**config.mk**
```make
export PLATFORM = asap7
export DESIGN_NAME = tt_um_adder_seq
export DESIGN_NICKNAME = d
export VERILOG_FILES = /design/src/rtl/tt_um_adder_seq.sv
export SDC_FILE = /design/constraint.sdc
export NUM_CORES = 1
export LEC_CHECK = 0
export BUFFER_PORTS_ARGS = -buffer_cell BUFx4_ASAP7_75t_R
export CORE_ASPECT_RATIO = 1.2
export CORE_UTILIZATION = 55
export CORNER = TC
export DETAILED_ROUTE_END_ITERATION = 7
export HOLD_SLACK_MARGIN = 2.0
export PLACE_DENSITY = 0.8
export REMOVE_ABC_BUFFERS = 1
export SYNTH_ARGS = -nofsm -noshare
export SYNTH_HDL_FRONTEND = slang
export SYNTH_SLANG_ARGS = --single-unit
```
**constraint.sdc**
```tcl
# times in ps, capacitances in fF
create_clock -name clk -period 890 [get_ports clk]
set_input_delay 133.5 -clock clk [delete_from_list [all_inputs] [get_ports clk]]
set_output_delay 133.5 -clock clk [all_outputs]
set_load 1 [all_outputs]
```
**src/rtl/tt_um_adder_seq.sv**
```systemverilog
// Byte-serial 16-bit add/subtract sequencer: captures A and B LSB first,
// adds in two byte steps, then returns the result LSB first with a ready/valid handshake.
// Optional chained accumulation is enabled with the ADDER_SEQ_ACCUM_EN macro.
//
// state  | meaning
// -------+---------------------------------------------------------
// CAP_A0 | wait for A[7:0] (also samples the add/sub mode)
// CAP_A1 | wait for A[15:8]
// CAP_B0 | wait for B[7:0]
// CAP_B1 | wait for B[15:8]
// ADD_L  | register low result byte and its carry
// ADD_H  | register high result byte and final carry-out
// OUT_L  | present result[7:0] until out_ready
// OUT_H  | present result[15:8] until out_ready
module tt_um_adder_seq (
  input  logic       clk,
  input  logic       rst_n,
  input  logic       ena,
  input  logic [7:0] ui_in,
  output logic [7:0] uo_out,
  input  logic [7:0] uio_in,
  output logic [7:0] uio_out,
  output logic [7:0] uio_oe
);

  typedef enum logic [2:0] {
    CAP_A0 = 3'd0,
    CAP_A1 = 3'd1,
    CAP_B0 = 3'd2,
    CAP_B1 = 3'd3,
    ADD_L  = 3'd4,
    ADD_H  = 3'd5,
    OUT_L  = 3'd6,
    OUT_H  = 3'd7
  } state_t;

  state_t      state_q, state_d;
  logic [15:0] a_q, a_d;
  logic [15:0] b_q, b_d;
  logic [15:0] res_q, res_d;
  logic        carry_lo_q, carry_lo_d;
  logic        cout_q, cout_d;
  logic        mode_q, mode_d;

  logic        in_valid;
  logic        out_ready;
  logic        clr;
  logic        sub_in;
  logic        in_ready;
  logic        out_valid;
  logic        busy;
  logic        flag;
  logic [15:0] b_eff;
  logic [8:0]  sum_lo;
  logic [8:0]  sum_hi;
  logic        unused_uio;

  assign in_valid   = uio_in[0];
  assign out_ready  = uio_in[1];
  assign clr        = uio_in[2];
  assign sub_in     = uio_in[3];
  assign unused_uio = &{1'b0, uio_in[7:4]};

  // Subtraction is A + ~B + 1; the +1 rides in as the low-byte carry-in.
  assign b_eff  = mode_q ? ~b_q : b_q;
  assign sum_lo = {1'b0, a_q[7:0]}  + {1'b0, b_eff[7:0]}  + {8'd0, mode_q};
  assign sum_hi = {1'b0, a_q[15:8]} + {1'b0, b_eff[15:8]} + {8'd0, carry_lo_q};

  always_comb begin
    in_ready  = 1'b0;
    out_valid = 1'b0;
    busy      = 1'b0;
    case (state_q)
      CAP_A0, CAP_A1, CAP_B0, CAP_B1: in_ready  = 1'b1;
      ADD_L, ADD_H:                   busy      = 1'b1;
      OUT_L, OUT_H:                   out_valid = 1'b1;
      default: ;
    endcase
  end

  always_comb begin
    state_d    = state_q;
    a_d        = a_q;
    b_d        = b_q;
    res_d      = res_q;
    carry_lo_d = carry_lo_q;
    cout_d     = cout_q;
    mode_d     = mode_q;

    if (ena) begin
      if (clr) begin
        state_d    = CAP_A0;
        a_d        = 16'd0;
        b_d        = 16'd0;
        res_d      = 16'd0;
        carry_lo_d = 1'b0;
        cout_d     = 1'b0;
        mode_d     = 1'b0;
      end else begin
        case (state_q)
          CAP_A0: begin
            if (in_valid) begin
              a_d[7:0] = ui_in;
              mode_d   = sub_in;
              state_d  = CAP_A1;
            end
          end
          CAP_A1: begin
            if (in_valid) begin
              a_d[15:8] = ui_in;
              state_d   = CAP_B0;
            end
          end
          CAP_B0: begin
            if (in_valid) begin
              b_d[7:0] = ui_in;
              state_d  = CAP_B1;
            end
          end
          CAP_B1: begin
            if (in_valid) begin
              b_d[15:8] = ui_in;
              state_d   = ADD_L;
            end
          end
          ADD_L: begin
            res_d[7:0] = sum_lo[7:0];
            carry_lo_d = sum_lo[8];
            state_d    = ADD_H;
          end
          ADD_H: begin
            res_d[15:8] = sum_hi[7:0];
            cout_d      = sum_hi[8];
            state_d     = OUT_L;
          end
          OUT_L: begin
            if (out_ready) begin
              state_d = OUT_H;
            end
          end
          OUT_H: begin
            if (out_ready) begin
`ifdef ADDER_SEQ_ACCUM_EN
              // Result becomes the next A; only a new B is collected.
              a_d     = res_q;
              state_d = CAP_B0;
`else
              state_d = CAP_A0;
`endif
            end
          end
          default: state_d = CAP_A0;
        endcase
      end
    end
  end

  always_ff @(posedge clk or negedge rst_n) begin
    if (!rst_n) begin
      state_q    <= CAP_A0;
      a_q        <= 16'd0;
      b_q        <= 16'd0;
      res_q      <= 16'd0;
      carry_lo_q <= 1'b0;
      cout_q     <= 1'b0;
      mode_q     <= 1'b0;
    end else begin
      state_q    <= state_d;
      a_q        <= a_d;
      b_q        <= b_d;
      res_q      <= res_d;
      carry_lo_q <= carry_lo_d;
      cout_q     <= cout_d;
      mode_q     <= mode_d;
    end
  end

  // Flag is carry-out for add, borrow (inverted carry-out) for subtract.
  assign flag = out_valid & (cout_q ^ mode_q);

  always_comb begin
    uo_out = 8'h00;
    if (state_q == OUT_L) begin
      uo_out = res_q[7:0];
    end else if (state_q == OUT_H) begin
      uo_out = res_q[15:8];
    end
  end

  assign uio_out = {busy, flag, out_valid, in_ready, 4'b0000};
  assign uio_oe  = 8'hF0;

endmodule

```
==> metrics, run 1 <==
peak supply drop 1640 uV; All-Layer GR Usage 8.18%; LEAKAGE 40.2 nW; PD cells 4270 mW/mm^2; core area 98.6 sq um; Max-cap violations 0; adder-cell share of the synthesized area 2.04%; RSZ-0062 raised after global routing no; First DRT Iteration DRCs 129; CTS tree done; CTS resizes 0; clock slew at reported path FFs 28 ps; Avg Cell Area, Syn 0.139 sq um; HPWL after detailed placement 693 um; clock sink count 54; Max clock buf depth 2; status complete, no violations; Async SR Flop Fraction 100%; Simple-Gate Fraction of Synth Area 18.6%; fill cell count 543; max frequency 1.93 GHz; Setup Viol. Count Final 0; PortBufs 26; Top Metal Used M5; FP Rows 40; Post-CTS Setup Bufs 0; crit end category flip-flop; worst skew pair latency 59 ps; WHS Endpoint res_q[11]; die area 146 sq um; final-report hold violation count 0; Layout area overhead 9.17%; Pre-antenna DRT Iters 4; commonest cells after routing, fill and taps aside 58 x TIEHIx1, 54 x DFFASRHQNx1, 34 x AO21x1; FF-to-FF path depth 11; # DRC 0; H-tree depth 2; pin count of the biggest net entering global routing 55; vias 3632; first-pass GRT wire length 1.53 mm; compound-gate portion of the synthesized area 22.6%; # nets final 479; vias in the first global route 3220; Slew @ Worst Pin 182 ps; FF-to-FF Start mode_q; headroom to the max-slew limit 43.1%; Hold WC Path Type flip-flop to flip-flop; Critical Path AT 557 ps; sequential fraction of the synthesis area 36.7%; period utilisation layout 58.1%; Antenna Cells 0; WL M2 342 um; remaining antenna violation count 0; crit path kind flip-flop to flip-flop; Initial Utilization 56.6%; M3 routed WL 491 um; commonest non-fill, non-tap cell in the layout TIEHIx1; CP required 930 ps; Die X 11.2 um; R2R setup slack 373 ps; Max FO, Critical Path 18; clock root cell BUFx4; Worst Clk Skew 4.53 ps; WL final 935 um; WL/cell 1.74 um; hold path depth 1; Die Span Y 13.0 um; I/O pin count 43; hold buffer count at CTS 0; share of layout cells above drive strength 1 30.4%; Period minus WS final 517 ps; xor-xnor portion of the synthesized cell area 11.3%; Seq cells post-synth 54; Fin Setup TNS 0 ps; Yosys warning count 1; min-delay src res_q[11]; non-filler cells, final 537; largest family of logic cells by synthesized area compound AO/OA/AOI/OAI gates; Inst Count DP 530; GPL Wtd Cong 0.565; Main synth FF type DFFASRHQNx1; fin. max-slew vios 0; Congestion Overflow GR 0; Critical Path Start Type flip-flop; Vias/cell 6.76; post-synthesis cell type count 38; wire length on M4 82 um; Worst R2R End cout_q; synthesized instance count 401; TritonCTS Buffers 5; Netlist Area Pre-Place 55.8 sq um
==> cells in the mapped netlist (2+ instances only) <==
cell type,n,area [sq um]
OA211x2,17,1.98
AO32x1,2,0.233
OR2x2,5,0.437
MAJx2,4,0.525
OAI21x1,2,0.233
BUFx2,38,2.77
OA222x2,2,0.350
AND3x1,9,0.787
BUFx6f,2,0.292
XNOR2x2,31,4.97
OR3x1,13,1.14
XNOR2x1,2,0.350
DFFASRHQNx1,54,20.5
OA22x2,2,0.292
AND4x1,5,0.510
NOR2x1,31,2.71
OA21x2,20,2.04
INVx1,31,1.36
XOR2x2,5,0.802
AO221x1,6,0.875
AO22x1,2,0.262
AOI21x1,6,0.700
OR4x1,3,0.306
NAND2x1,25,2.19
AND2x2,18,1.57
NAND3x1,3,0.481
OAI22x1,17,2.48
AO21x1,34,2.97
FAx1,3,0.612
==> through the flow <==
| stage | setup slack [ps] | power [mW] | utilization [%] | instance area, sq um | hold slack (ps) |
|---|---|---|---|---|---|
| finish | 373 | 0.260 | 61.8 | 60.9 | 56.5 |
| global route | 357 | 0.271 | 61.8 | 60.9 | 58.4 |
| CTS | 376 | 0.261 | 61.8 | 60.9 | 56.8 |
| detailed placement | 379 | 0.228 | 61.2 | 60.3 | 58.0 |
| global placement | 387 | 0.226 | 61.2 | 60.3 | 56.8 |
| floorplan | 394 | 0.211 | - | 55.2 | 55.0 |
==> power by group <==
group	internal [mW]	total, mW	switching [mW]
Sequential	0.0675	0.0924	0.0249
Clock	0.0125	0.0333	0.0208
Combinational	0.0754	0.135	0.0592
Total	0.155	0.260	0.105
==> routing by layer <==
layer	vias up	GRT usage, %
M2	2046	18.8
M4	16	2.17
M1	1382	-
M5	0	2.08
M7	-	0
M3	188	16.9
M6	0	0
==> cells by family (layout without fill, tap and decap cells) <==
group / Yosys count / count (layout)
adder cells (fa/ha/maj): 7 / 7
buffers and inverters: 74 / 66
AND/OR/NAND/NOR: 114 / 114
AO/OA/AOI/OAI: 111 / 111
XOR/XNOR: 39 / 39
other: 2 / 66
flip-flops: 54 / 54
==> worst max-delay path by stage <==
| stage | startpoint | cells past startpoint | slack (ps) | to |
|---|---|---|---|---|
| final | mode_q | 11 | 373 | cout_q |
| after global routing | mode_q | 11 | 357 | cout_q |
| after CTS | mode_q | 11 | 376 | cout_q |
| after detailed placement | mode_q | 11 | 379 | cout_q |
| after global placement | mode_q | 11 | 387 | cout_q |
| after floorplan | mode_q | 10 | 394 | carry_lo_q |
==> sequential cells by signal (all words and copies together) (netlist names) <==
signal	count
cout_q	1
state_q	3
carry_lo_q	1
b_q	16
res_q	16
mode_q	1
a_q	16
==> critical path: stages, from the launching register on <==
cell,delay [ps]
DFFASRHQNx1,127
BUFx3,66
XOR2x2,46
FAx1,24
INVx1,21
FAx1,29
OA22x2,33
OA211x2,38
OR4x1,34
AND3x1,21
AO221x1,33
OAI22x1,16
==> layout make-up <==
cell class | instances | area (sq um) | share of cell area (%)
Multi-Input combinational cell | 271 | 30.4 | 50.0
Sequential cell | 54 | 20.5 | 33.6
Tie cell | 66 | 2.89 | 4.74
Timing Repair Buffer | 27 | 2.74 | 4.50
Tap cell | 80 | 2.33 | 3.83
Inverter | 32 | 1.41 | 2.32
Clock buffer | 7 | 0.656 | 1.08
(Power assumes the default switching activity.)
==> inputs of run 2 (changes only) <==
==> constraint.sdc (replaced) <==
# times in ps, capacitances in fF
create_clock -name clk -period 527 [get_ports clk]
set_input_delay 79.05 -clock clk [delete_from_list [all_inputs] [get_ports clk]]
set_output_delay 79.05 -clock clk [all_outputs]
set_load 1 [all_outputs]
==> run 2 against run 1 <==
Maximum frequency up 28%. Die area unchanged. Utilization increased by 0.56 points. Cell count is 0.56% higher. Sequential share of layout area shrank 0.30 points. Largest cell class unchanged. Clock-buffer cell count increased by 1. Combinational power rose by 76%.
==> metrics, run 2 (synthesized netlist as in run 1, its figures left out) <==
first-pass GRT wire length 1.52 mm; PD cells 7430 mW/mm^2; RSZ-0062 raised after global routing no; WL final 921 um; clock sink count 54; register area 20.5 sq um; Max FO, Critical Path 17; fill cell count 531; CP required 568 ps; Die Span Y 13.0 um; Vias/cell 6.63; core area 98.6 sq um; share of layout cells above drive strength 1 30.9%; Setup Viol. Count Final 0; TritonCTS Buffers 5; First DRT Iteration DRCs 156; status complete, no violations; Hold WC Path Type primary input to asynchronous set/reset pin; CP max stage delay 79 ps; # DRC 0; crit end category flip-flop; Pre-antenna DRT Iters 4; All-Layer GR Usage 8.01%; Post-CTS Setup Bufs 0; wire length on M4 75 um; Slew @ Worst Pin 148 ps; CTS resizes 0; H-tree depth 2; area of the multi-input gates 30.4 sq um; GPL Wtd Cong 0.557; Critical Path Start Type flip-flop; Congestion Overflow GR 0; HPWL after detailed placement 691 um; # nets final 481; clock root cell BUFx4; LEAKAGE 41.1 nW; clock slew at reported path FFs 28 ps; Max clock buf depth 2; die area 146 sq um; max frequency 2.47 GHz; CTS tree done; WL M2 339 um; worst-path cell chain BUFx3, INVx2, OR3x1, AO32x1, OA211x2, OR3x1, OR4x1, NAND3x1; Fin Setup TNS 0 ps; vias 3578; final core utilization 62.4%; crit path kind flip-flop to flip-flop; final-report hold violation count 0; FP Rows 40; Period minus WS final 405 ps; pin count of the biggest net entering global routing 55; Initial Utilization 56.6%; WL/cell 1.71 um; final worst-path setup slack 122 ps; Max-cap violations 0; commonest non-fill, non-tap cell in the layout TIEHIx1; PortBufs 26; Worst Clk Skew 4.01 ps; biggest regs a_q x16, b_q x16, res_q x16; vias in the first global route 3259; headroom to the max-slew limit 53.7%; Layout area overhead 10.2%; fin. max-slew vios 0; period utilisation layout 76.9%; Die X 11.2 um; remaining antenna violation count 0; worst skew pair latency 59 ps; highest-delay cell along the critical path DFFASRHQNx1; peak supply drop 2660 uV; M3 routed WL 486 um; Antenna Cells 0; Post-Place Worst Slack 123 ps; Critical Path AT 446 ps; commonest cells after routing, fill and taps aside 58 x TIEHIx1, 54 x DFFASRHQNx1, 34 x AO21x1; hold buffer count at CTS 0; I/O pin count 43; cell repeated most along the worst path OR3x1
## run 2: cell count changes in the layout (fill, tap and decap cells not counted)
| cell | before | now |
|---|---|---|
| BUFx8 | 0 | 3 |
| BUFx2 | 2 | 0 |
| BUFx3 | 1 | 3 |
## run 2: final cells by class
type	count	share of cell area, %
inverters	32	2.30
multi-input cells	271	49.5
repair buffers	29	4.74
tie cells	66	4.69
well taps	80	3.79
clock buffers	8	1.68
flip-flops and latches	54	33.3
## run 2: metrics by stage
step	cells	area (sq um)	hold WS (ps)	total power [mW]
after detailed placement	532	60.5	57.2	0.387
after floorplan	423	55.2	55.0	0.357
final	540	61.5	40.2	0.457
after global placement	532	60.5	56.9	0.383
after CTS	540	61.5	41.6	0.458
after global routing	540	61.5	39.6	0.474
## run 2: routing by layer
metal | up-vias | share of wire, % | global-route usage, %
M7 | - | 0 | 0
M3 | 149 | 53 | 16.7
M2 | 2028 | 37 | 18.2
M5 | 0 | 2.2 | 2.11
M1 | 1386 | - | -
M6 | 0 | 0 | 0
M4 | 15 | 8.1 | 2.12
## run 2: worst max-delay path: cells and delay by family (launching register included)
kind	cells	cell delay, ps
flip-flops	1	79
buffers and inverters	2	93
AO/OA/AOI/OAI	2	75
AND/OR/NAND/NOR	4	137
## run 2: final timing paths
path	from	to	slack (ps)	cells past startpoint
max in group asynchronous	rst_n	a_q[12]	454	1
worst min register to register	res_q[10]	res_q[10]	56	1
worst max-delay path	mode_q	res_q[15]	122	8
worst min-delay path	rst_n	a_q[7]	40	1
min in group clk	res_q[10]	res_q[10]	56	1
worst max register to register	mode_q	res_q[15]	122	8
## run 2: power breakdown
group	total [mW]	leakage, nW	switching (mW)	internal (mW)
clock network	0.0728	1.31	0.0365	0.0363
logic	0.237	31.3	0.109	0.128
registers	0.147	8.47	0.0330	0.114
==> inputs of run 3 (changes only) <==
--- a/config.mk
+++ b/config.mk
@@ -7,11 +7,11 @@
 export LEC_CHECK = 0
 export BUFFER_PORTS_ARGS = -buffer_cell BUFx4_ASAP7_75t_R
 export CORE_ASPECT_RATIO = 1.2
-export CORE_UTILIZATION = 55
+export CORE_UTILIZATION = 54
 export CORNER = TC
 export DETAILED_ROUTE_END_ITERATION = 7
 export HOLD_SLACK_MARGIN = 2.0
-export PLACE_DENSITY = 0.8
+export PLACE_DENSITY = 0.81
 export REMOVE_ABC_BUFFERS = 1
 export SYNTH_ARGS = -nofsm -noshare
 export SYNTH_HDL_FRONTEND = slang
==> constraint.sdc (replaced) <==
# times in ps, capacitances in fF
create_clock -name clk -period 330 [get_ports clk]
set_input_delay 49.5 -clock clk [delete_from_list [all_inputs] [get_ports clk]]
set_output_delay 49.5 -clock clk [all_outputs]
set_load 1 [all_outputs]
==> run 3 against run 2 <==
The flow now finishes with violations (setup timing). Combinational power up 100%. Largest power group unchanged. Maximum frequency up 7.3%. Sequential cell count unchanged. Worst hold slack worse by 38 ps. Clock skew down 0.056 ps.
==> metrics, run 3 (synthesized netlist as in run 1, its figures left out) <==
# nets final 541; failing checks setup timing; Net Sw Frac 38.8%; FF-to-FF path depth 10; final-report hold violation count 0; I/O pin count 43; clock sink count 54; commonest cells after routing, fill and taps aside 60 x BUFx3, 58 x TIEHIx1, 54 x DFFASRHQNx1; share of layout cells above drive strength 1 38.8%; clock root cell BUFx4; PD cells 11900 mW/mm^2; Max-cap violations 0; Comb pwr share 60.4%; Setup Viol. Count Final 11; clock slew at reported path FFs 28 ps; Inst Count DP 578; Net Switching 0.309 mW; status complete, but fails checks; highest-delay cell along the critical path DFFASRHQNx1; total power 0.797 mW; cell-internal power 0.488 mW; Period minus WS final 377 ps; cell repeated most along the worst path FAx1; Max clock buf depth 2; CTS tree done; core area 99.7 sq um; Slew @ Worst Pin 153 ps; Antenna Cells 0; Finished Cell Area 66.8 sq um; vias in the first global route 3545; register area 20.5 sq um; final worst-path setup slack -47.4 ps; crit path kind flip-flop to flip-flop; All-Layer GR Usage 8.53%; FP Rows 40; First DRT Iteration DRCs 86; # DRC 0; first-pass GRT wire length 1.65 mm; fill cell count 498; RSZ-0062 raised after global routing yes; CP max stage delay 78 ps; headroom to the max-slew limit 52.2%; area of the multi-input gates 30.4 sq um; worst skew pair latency 59 ps; Max FO, Critical Path 5; non-filler cells, final 600; commonest non-fill, non-tap cell in the layout BUFx3; WL final 1.01 mm; WL/cell 1.68 um; Initial Utilization 56.0%; Pre-antenna DRT Iters 3; die area 148 sq um; Seq pwr share 27.7%; period utilisation layout 114%; pin count of the biggest net entering global routing 55; LEAKAGE 49.9 nW; vias 3911; Die X 11.3 um; remaining antenna violation count 0; fin. max-slew vios 0; Hold WC Path Type primary input to asynchronous set/reset pin; Layout area overhead 19.7%; FF-to-FF Start mode_q; max frequency 2.65 GHz; CP required 371 ps; crit end category flip-flop; HPWL after detailed placement 781 um; H-tree depth 2; worst-path cell chain XOR2x2, FAx1, INVx1, FAx1, OA22x2, OA211x2, OR4x1, AND3x1, AO221x1, OAI22x1; Vias/cell 6.52; TritonCTS Buffers 5; biggest regs a_q x16, b_q x16, res_q x16; Critical Path Start Type flip-flop; Worst Clk Skew 3.96 ps; Congestion Overflow GR 0; peak supply drop 6250 uV; final core utilization 67.0%; GPL Wtd Cong 0.565; Critical Path AT 418 ps; Critical Path Source mode_q; dpl cell area 64.5 sq um; Die Span Y 13.1 um; PortBufs 26; clock share of power 11.9%
## run 3: cell types whose count changed in the layout (fill, tap and decap cells not counted), sizes merged
cell | before | now
INV | 32 | 34
BUF | 37 | 95
## run 3: final cells by class
type                            instances  area share [%]
Clock buffer                            6           0.873
Clock inverter                          2           0.240
Inverter                               32            2.18
Multi-Input combinational cell        271            45.6
Sequential cell                        54            30.6
Tap cell                               80            3.49
Tie cell                               66            4.32
Timing Repair Buffer                   89            12.7
## run 3: power groups by stage
stage / Clock [mW] / Combinational, mW / Sequential (mW)
floorplan: 0 / 0.321 / 0.249
global placement: 0 / 0.446 / 0.227
detailed placement: 0 / 0.453 / 0.228
CTS: 0.0960 / 0.466 / 0.224
global route: 0.102 / 0.502 / 0.223
finish: 0.0950 / 0.481 / 0.221
## run 3: routing by layer
layer,wire [um],track usage [%]
M7,0,0
M6,0,0
M5,20,2.13
M4,87,1.97
M3,546,18.4
M2,353,18.9
## run 3: final timing paths
| kind | endpoint | slack [ps] |
|---|---|---|
| min | b_q[14] | 2 |
| min in group clk | state_q[2] | 30 |
| max in group asynchronous | b_q[6] | 280 |
| max | cout_q | -47 |
| max reg2reg | cout_q | -47 |
| min reg2reg | res_q[10] | 56 |
## run 3: metrics by stage
stage / worst slack (ps) / TNS [ps] / hold slack, ps
after floorplan: -166 / -1747 / 28.3
after detailed placement: -53.5 / -348 / 57.4
final: -47.4 / -279 / 1.66
after CTS: -48.0 / -282 / 9.15
after global routing: -60.9 / -399 / 7.16
after global placement: -47.6 / -284 / 57.2
## run 3: critical path: cells and delay by family (launching register included)
kind | cells | cell delay [ps]
compound gates | 4 | 116
flops | 1 | 78
simple gates | 2 | 53
fa+ha+maj | 2 | 49
xor+xnor | 1 | 43
buf+inv | 1 | 20
## run 3: timing repair
action / CTS / global route
setup buffers: 8 / 7
pin swaps: 20 / 12
resized for setup: 10 / 2
hold buffers: 0 / 0
hold endpoints to repair: 0 / 0
setup endpoints to repair: 11 / 21
